## config.mk

```make
export PLATFORM = asap7
export DESIGN_NAME = puf_challenge_sequencer
export DESIGN_NICKNAME = d
export VERILOG_FILES = /design/src/rtl/puf_pkg.sv /design/src/rtl/puf_sync2.sv /design/src/rtl/puf_challenge_sequencer.sv
export SDC_FILE = /design/constraint.sdc
export NUM_CORES = 1
export LEC_CHECK = 0
export BUFFER_PORTS_ARGS = -buffer_cell BUFx2_ASAP7_75t_R
export CELL_PAD_IN_SITES_DETAIL_PLACEMENT = 1
export CELL_PAD_IN_SITES_GLOBAL_PLACEMENT = 2
export CORE_MARGIN = 1
export CORE_UTILIZATION = 37
export CORNER = WC
export CTS_CLUSTER_DIAMETER = 40
export DETAILED_ROUTE_END_ITERATION = 16
export PLACE_DENSITY_LB_ADDON = 0.1
export SLEW_MARGIN = 0
export SYNTH_ARGS = -nofsm -noshare
export SYNTH_HDL_FRONTEND = slang
export SYNTH_HIERARCHICAL = 1
export SYNTH_MINIMUM_KEEP_SIZE = 0
export SYNTH_SLANG_ARGS = --single-unit
export TNS_END_PERCENT = 30
```

## constraint.sdc

```tcl
# times in ps, capacitances in fF
create_clock -name clk -period 490 [get_ports clk]
set_input_delay 24.5 -clock clk [delete_from_list [all_inputs] [get_ports clk]]
set_output_delay 24.5 -clock clk [all_outputs]
set_load 0.5 [all_outputs]
```

## src/rtl/puf_pkg.sv

```systemverilog
// Shared types and constants for the PUF challenge sequencer.
package puf_pkg;

  typedef enum logic [2:0] {
    ST_IDLE    = 3'd0,
    ST_CLEAR   = 3'd1,
    ST_ARM     = 3'd2,
    ST_CAPTURE = 3'd3,
    ST_DONE    = 3'd4
  } puf_state_e;

  // Feedback taps c[7]^c[5]^c[4]^c[3]: maximal-length, period 255
  localparam logic [7:0] LFSR_TAPS = 8'hB8;

  localparam int DEF_CLEAR_CYCLES   = 4;
  localparam int DEF_TIMEOUT_CYCLES = 65535;

  function automatic logic [7:0] lfsr8_next(input logic [7:0] c);
    return {c[6:0], ^(c & LFSR_TAPS)};
  endfunction

endpackage

```

## src/rtl/puf_sync2.sv

```systemverilog
// Two-flop synchronizer bringing an asynchronous level into the clk domain.
module puf_sync2 (
  input  logic clk,
  input  logic rst_b_i,
  input  logic d_i,
  output logic q_o
);

  logic meta_q;
  logic sync_q;

  always_ff @(posedge clk) begin
    if (!rst_b_i) begin
      meta_q <= 1'b0;
      sync_q <= 1'b0;
    end else begin
      meta_q <= d_i;
      sync_q <= meta_q;
    end
  end

  assign q_o = sync_q;

endmodule

```

## src/rtl/puf_challenge_sequencer.sv

```systemverilog
// Issues LFSR challenges to a ring-oscillator PUF, sequences its reset/enable
// handshake and shifts the synchronized race results into a response word.
//
// state   | meaning
// IDLE    | PUF held in reset, waiting for start
// CLEAR   | PUF in reset for CLEAR_CYCLES before the next challenge
// ARM     | PUF enabled, waiting for done_sync or timeout
// CAPTURE | shift result in, advance challenge, PUF back into reset
// DONE    | one-cycle resp_valid pulse
module puf_challenge_sequencer
  import puf_pkg::*;
#(
  parameter int N_BITS         = 16,
  parameter int CLEAR_CYCLES   = DEF_CLEAR_CYCLES,
  parameter int TIMEOUT_CYCLES = DEF_TIMEOUT_CYCLES
) (
  input  logic              clk,
  input  logic              reset,
  input  logic              start,
  input  logic [7:0]        seed,
  output logic              busy,
  output logic              resp_valid,
  output logic [N_BITS-1:0] response,
  output logic              timeout_err,
  output logic [7:0]        challenge,
  output logic              puf_enable,
  output logic              puf_reset,
  input  logic              puf_out,
  input  logic              puf_done
);

  localparam int BW = $clog2(N_BITS + 1);
  localparam int CW = $clog2(CLEAR_CYCLES + 1);
  localparam int TW = $clog2(TIMEOUT_CYCLES + 1);

  puf_state_e        state_q, state_d;
  logic [7:0]        chal_q, chal_d;
  logic [N_BITS-1:0] resp_q, resp_d;
  logic [BW-1:0]     bit_cnt_q, bit_cnt_d;
  logic [CW-1:0]     clr_cnt_q, clr_cnt_d;
  logic [TW-1:0]     tmo_cnt_q, tmo_cnt_d;
  logic              tmo_err_q, tmo_err_d;
  logic              out_cap_q, out_cap_d;

  logic              out_sync;
  logic              done_sync;

  puf_sync2 u_sync_out (
    .clk     (clk),
    .rst_b_i (reset),
    .d_i     (puf_out),
    .q_o     (out_sync)
  );

  puf_sync2 u_sync_done (
    .clk     (clk),
    .rst_b_i (reset),
    .d_i     (puf_done),
    .q_o     (done_sync)
  );

  always_ff @(posedge clk) begin
    if (!reset) begin
      state_q   <= ST_IDLE;
      chal_q    <= 8'h00;
      resp_q    <= '0;
      bit_cnt_q <= '0;
      clr_cnt_q <= '0;
      tmo_cnt_q <= '0;
      tmo_err_q <= 1'b0;
      out_cap_q <= 1'b0;
    end else begin
      state_q   <= state_d;
      chal_q    <= chal_d;
      resp_q    <= resp_d;
      bit_cnt_q <= bit_cnt_d;
      clr_cnt_q <= clr_cnt_d;
      tmo_cnt_q <= tmo_cnt_d;
      tmo_err_q <= tmo_err_d;
      out_cap_q <= out_cap_d;
    end
  end

  always_comb begin
    state_d   = state_q;
    chal_d    = chal_q;
    resp_d    = resp_q;
    bit_cnt_d = bit_cnt_q;
    clr_cnt_d = clr_cnt_q;
    tmo_cnt_d = tmo_cnt_q;
    tmo_err_d = tmo_err_q;
    out_cap_d = out_cap_q;

    case (state_q)
      ST_IDLE: begin
        if (start) begin
          state_d   = ST_CLEAR;
          chal_d    = (seed == 8'h00) ? 8'h01 : seed;
          resp_d    = '0;
          bit_cnt_d = '0;
          tmo_err_d = 1'b0;
          clr_cnt_d = CW'(CLEAR_CYCLES - 1);
        end
      end

      ST_CLEAR: begin
        if (clr_cnt_q == '0) begin
          state_d   = ST_ARM;
          tmo_cnt_d = TW'(TIMEOUT_CYCLES - 1);
        end else begin
          clr_cnt_d = clr_cnt_q - 1'b1;
        end
      end

      // done has priority over a timeout landing in the same cycle
      ST_ARM: begin
        if (done_sync) begin
          state_d   = ST_CAPTURE;
          out_cap_d = out_sync;
        end else if (tmo_cnt_q == '0) begin
          state_d   = ST_IDLE;
          tmo_err_d = 1'b1;
        end else begin
          tmo_cnt_d = tmo_cnt_q - 1'b1;
        end
      end

      ST_CAPTURE: begin
        resp_d    = (resp_q << 1) | N_BITS'(out_cap_q);
        bit_cnt_d = bit_cnt_q + 1'b1;
        chal_d    = lfsr8_next(chal_q);
        if (bit_cnt_q == BW'(N_BITS - 1)) begin
          state_d = ST_DONE;
        end else begin
          state_d   = ST_CLEAR;
          clr_cnt_d = CW'(CLEAR_CYCLES - 1);
        end
      end

      ST_DONE: begin
        state_d = ST_IDLE;
      end

      default: begin
        state_d = ST_IDLE;
      end
    endcase
  end

  // PUF reset is reasserted in CAPTURE so done has cleared by the next ARM
  always_comb begin
    busy       = 1'b1;
    resp_valid = 1'b0;
    puf_enable = 1'b0;
    puf_reset  = 1'b1;

    case (state_q)
      ST_IDLE: begin
        busy = 1'b0;
      end
      ST_ARM: begin
        puf_enable = 1'b1;
        puf_reset  = 1'b0;
      end
      ST_DONE: begin
        resp_valid = 1'b1;
      end
      default: begin
        busy = 1'b1;
      end
    endcase
  end

  assign response    = resp_q;
  assign challenge   = chal_q;
  assign timeout_err = tmo_err_q;

endmodule

```

==> impl_metrics.toml <==
[synth]
syn_area_um2 = 44.5
async_flop_share = 0
synth_top_flop_cell = "DFFHQNx1"
synth.avg_cell_area_um2 = 0.121
ys_warn_count = 34
ys_seq_area_frac = 0.373
syn_nets = 382
synth-seq-cells = 57
syn_inst = 369
synth_cell_types = 30

[clocking]
cts_setup_buffers = 0
cts_tree = "built"
cts_root_buf = "BUFx4"
numCtsBuffers = 9
htreeDepth = 3
clock_path_buffers = 2
insertion_delay_ps = 89
cts_resized = 0
path_clk_slew_ps = 31
clock-sinks = 57

[routing]
drt_iter0_markers = 38
via_count = 3161
route.detailed.drc = 0
wl_per_cell_um = 1.79
first_pass_iters = 4
post_drt_via_cell_ratio = 6.42
drt-total-wl_um = 879
ant_nets = 0

[worst_setup_path]
worstSetupStartpoint = "tmo_cnt_q[5]"
slowest_delay_ps = 98
cp.required_ps = 574
worst-path-buf-inv = 0
worstPathMaxFanout = 14
crit_slowest_cell = "DFFHQNx1"
path_cells = "AND5x1 -> AND4x2 -> OAI21x1 -> OA211x2 -> OA21x2"
start_kind = "flip-flop"
endpoint_kind = "flip-flop"
path_delay_family = "compound AO/OA/AOI/OAI gates"
crit_type = "reg -> reg"
timing.rr.start = "tmo_cnt_q[5]"
cp.arrival_ps = 535

[worst_hold_path]
hp-start = "seed[2]"
hold_class = "in -> reg"

[sta]
hold_viol_final = 0
fin_crit_sh = 0.920
rsz0062_at_grt = "no"
relSlewSlack = 0.448
clock_skew_ps = 5.88
setup-tns-final_ps = 0
fmax_mhz = 2220
setup_viol = 0
period_needed_ps = 451
tightest_slew_ps = 177
drv_slew = 0

[cells_and_area]
drive_above_1_share = 0.408
post-route-util = 0.426
finalNetCount = 420
diodes = 0
syn_to_final_growth_pct = 12.8

[floorplan]
io_pins = 42
fp.coreArea_um2 = 118
rows = 40
start_util = 0.378
die_h_um = 13.0
die_w_um = 13.0
die_area_um2 = 168

[grt]
grt_max_degree = 35
grt_usage = 0.0665
grt_first_pass_wirelength_mm = 1.45
grt_pass1_vias = 3114
overflow = 0

[power_and_ir_drop]
leakage_nw = 641
power_density_mw_per_mm2 = 9650
ir_drop_mv = 3.96

[placed_design]
gp_congestion = 0.518
place_hpwl_um = 591
port_buffers = 41

[flow_run]
maxCapViolations = 0

[status]
status = "finished clean"
-- routing by layer --
layer	track usage	wire (um)	vias to the layer above
M1	-	-	1298
M2	0.160	408	1736
M3	0.123	393	100
M4	0.0258	57	27
M5	0.0195	20	0
M6	0	0	0
M7	0	0	-
-- sequential cells by signal (all words and copies together) (netlist names) --
signal,flops
timeout_err,1
u_sync_out/meta_q,1
state_q,3
bit_cnt_q,5
u_sync_out/q_o,1
challenge,8
response,16
tmo_cnt_q,16
u_sync_done/q_o,1
clr_cnt_q,3
out_cap_q,1
u_sync_done/meta_q,1
-- synth_stat cells (7+ instances only) --
cell type	instances	area, um^2
AND2x2	10	0.875
DFFHQNx1	57	16.6
OR3x1	27	2.36
NOR2x1	22	1.92
NAND2x1	18	1.57
OA211x2	27	3.15
BUFx2	28	2.04
AO21x1	12	1.05
AOI211x1	8	1.40
BUFx3	8	0.700
OA21x2	32	3.27
AND4x1	7	0.714
OR4x1	9	0.919
INVx1	59	2.58
AND3x1	10	0.875
-- final timing paths --
path	cells past startpoint	slack, ps	end
max	5	39	tmo_cnt_q[9]
max reg2reg	5	39	tmo_cnt_q[9]
min	4	3	challenge[2]
min reg2reg	1	86	challenge[2]
-- area by class of cell --
| class | instances | area (um^2) |
|---|---|---|
| tap | 80 | 2.33 |
| fill | 791 | 67.6 |
| timing repair buffer | 67 | 5.07 |
| clock buffer | 15 | 1.66 |
| multi-input combinational | 211 | 21.8 |
| sequential | 57 | 16.6 |
| inverter | 61 | 2.71 |
| clock inverter | 1 | 0.0729 |
-- what timing repair did --
action	4_1_cts	5_1_grt
endpoints found under the setup margin	0	0
hold buffers	8	2
endpoints found under the hold margin	6	2
-- cells in the final DEF (no fill, tap or decap), types with 2 or more instances in the layout --
cell	n
BUFx2	67
INVx1	58
DFFHQNx1	57
OA21x2	32
OR3x1	27
OA211x2	27
NOR2x1	22
NAND2x1	18
AO21x1	12
AND3x1	10
AND2x2	10
OR4x1	9
BUFx4	9
AOI211x1	8
AND4x1	7
OAI21x1	5
OR2x2	4
AOI21x1	4
AND2x4	4
INVx2	3
OR5x1	3
XNOR2x2	2
AND5x1	2
BUFx10	2
BUFx6f	2
-- worst min-delay path, stage by stage --
cell and delay, ps:
BUFx2 25, NAND2x1 16, OA211x2 35, AOI211x1 14
-- logic make-up (layout without fill, tap and decap cells) --
logic type | count (synthesis) | in the layout | share of synthesized area
and+or+nand+nor | 119 | 119 | 0.252
buffers and inverters | 101 | 144 | 0.138
AOI/OAI and AO/OA | 89 | 89 | 0.226
DFF | 57 | 57 | 0.373
xor gates and xnor gates | 3 | 3 | 0.0108
-- power by group --
group	switching [mW]	internal (mW)	total, mW
clock network	0.0392	0.0472	0.0864
registers	0.0228	0.152	0.175
logic	0.108	0.116	0.224
total	0.170	0.314	0.485
-- stage by stage --
| step | hold slack (ps) | instances | setup WS (ps) | area, um^2 | power [mW] |
|---|---|---|---|---|---|
| 2_1_floorplan | 32.2 | 369 | 46.7 | 44.5 | 0.389 |
| 3_3_place_gp | 61.3 | 466 | 50.3 | 47.8 | 0.402 |
| 3_5_place_dp | 61.2 | 466 | 43.0 | 47.8 | 0.402 |
| 4_1_cts | 0.466 | 490 | 37.8 | 50.1 | 0.488 |
| 5_1_grt | 0.678 | 492 | 22.6 | 50.2 | 0.507 |
| 6_report | 3.39 | 492 | 39.2 | 50.2 | 0.485 |
No activity file was read; power rests on OpenSTA's default activity.
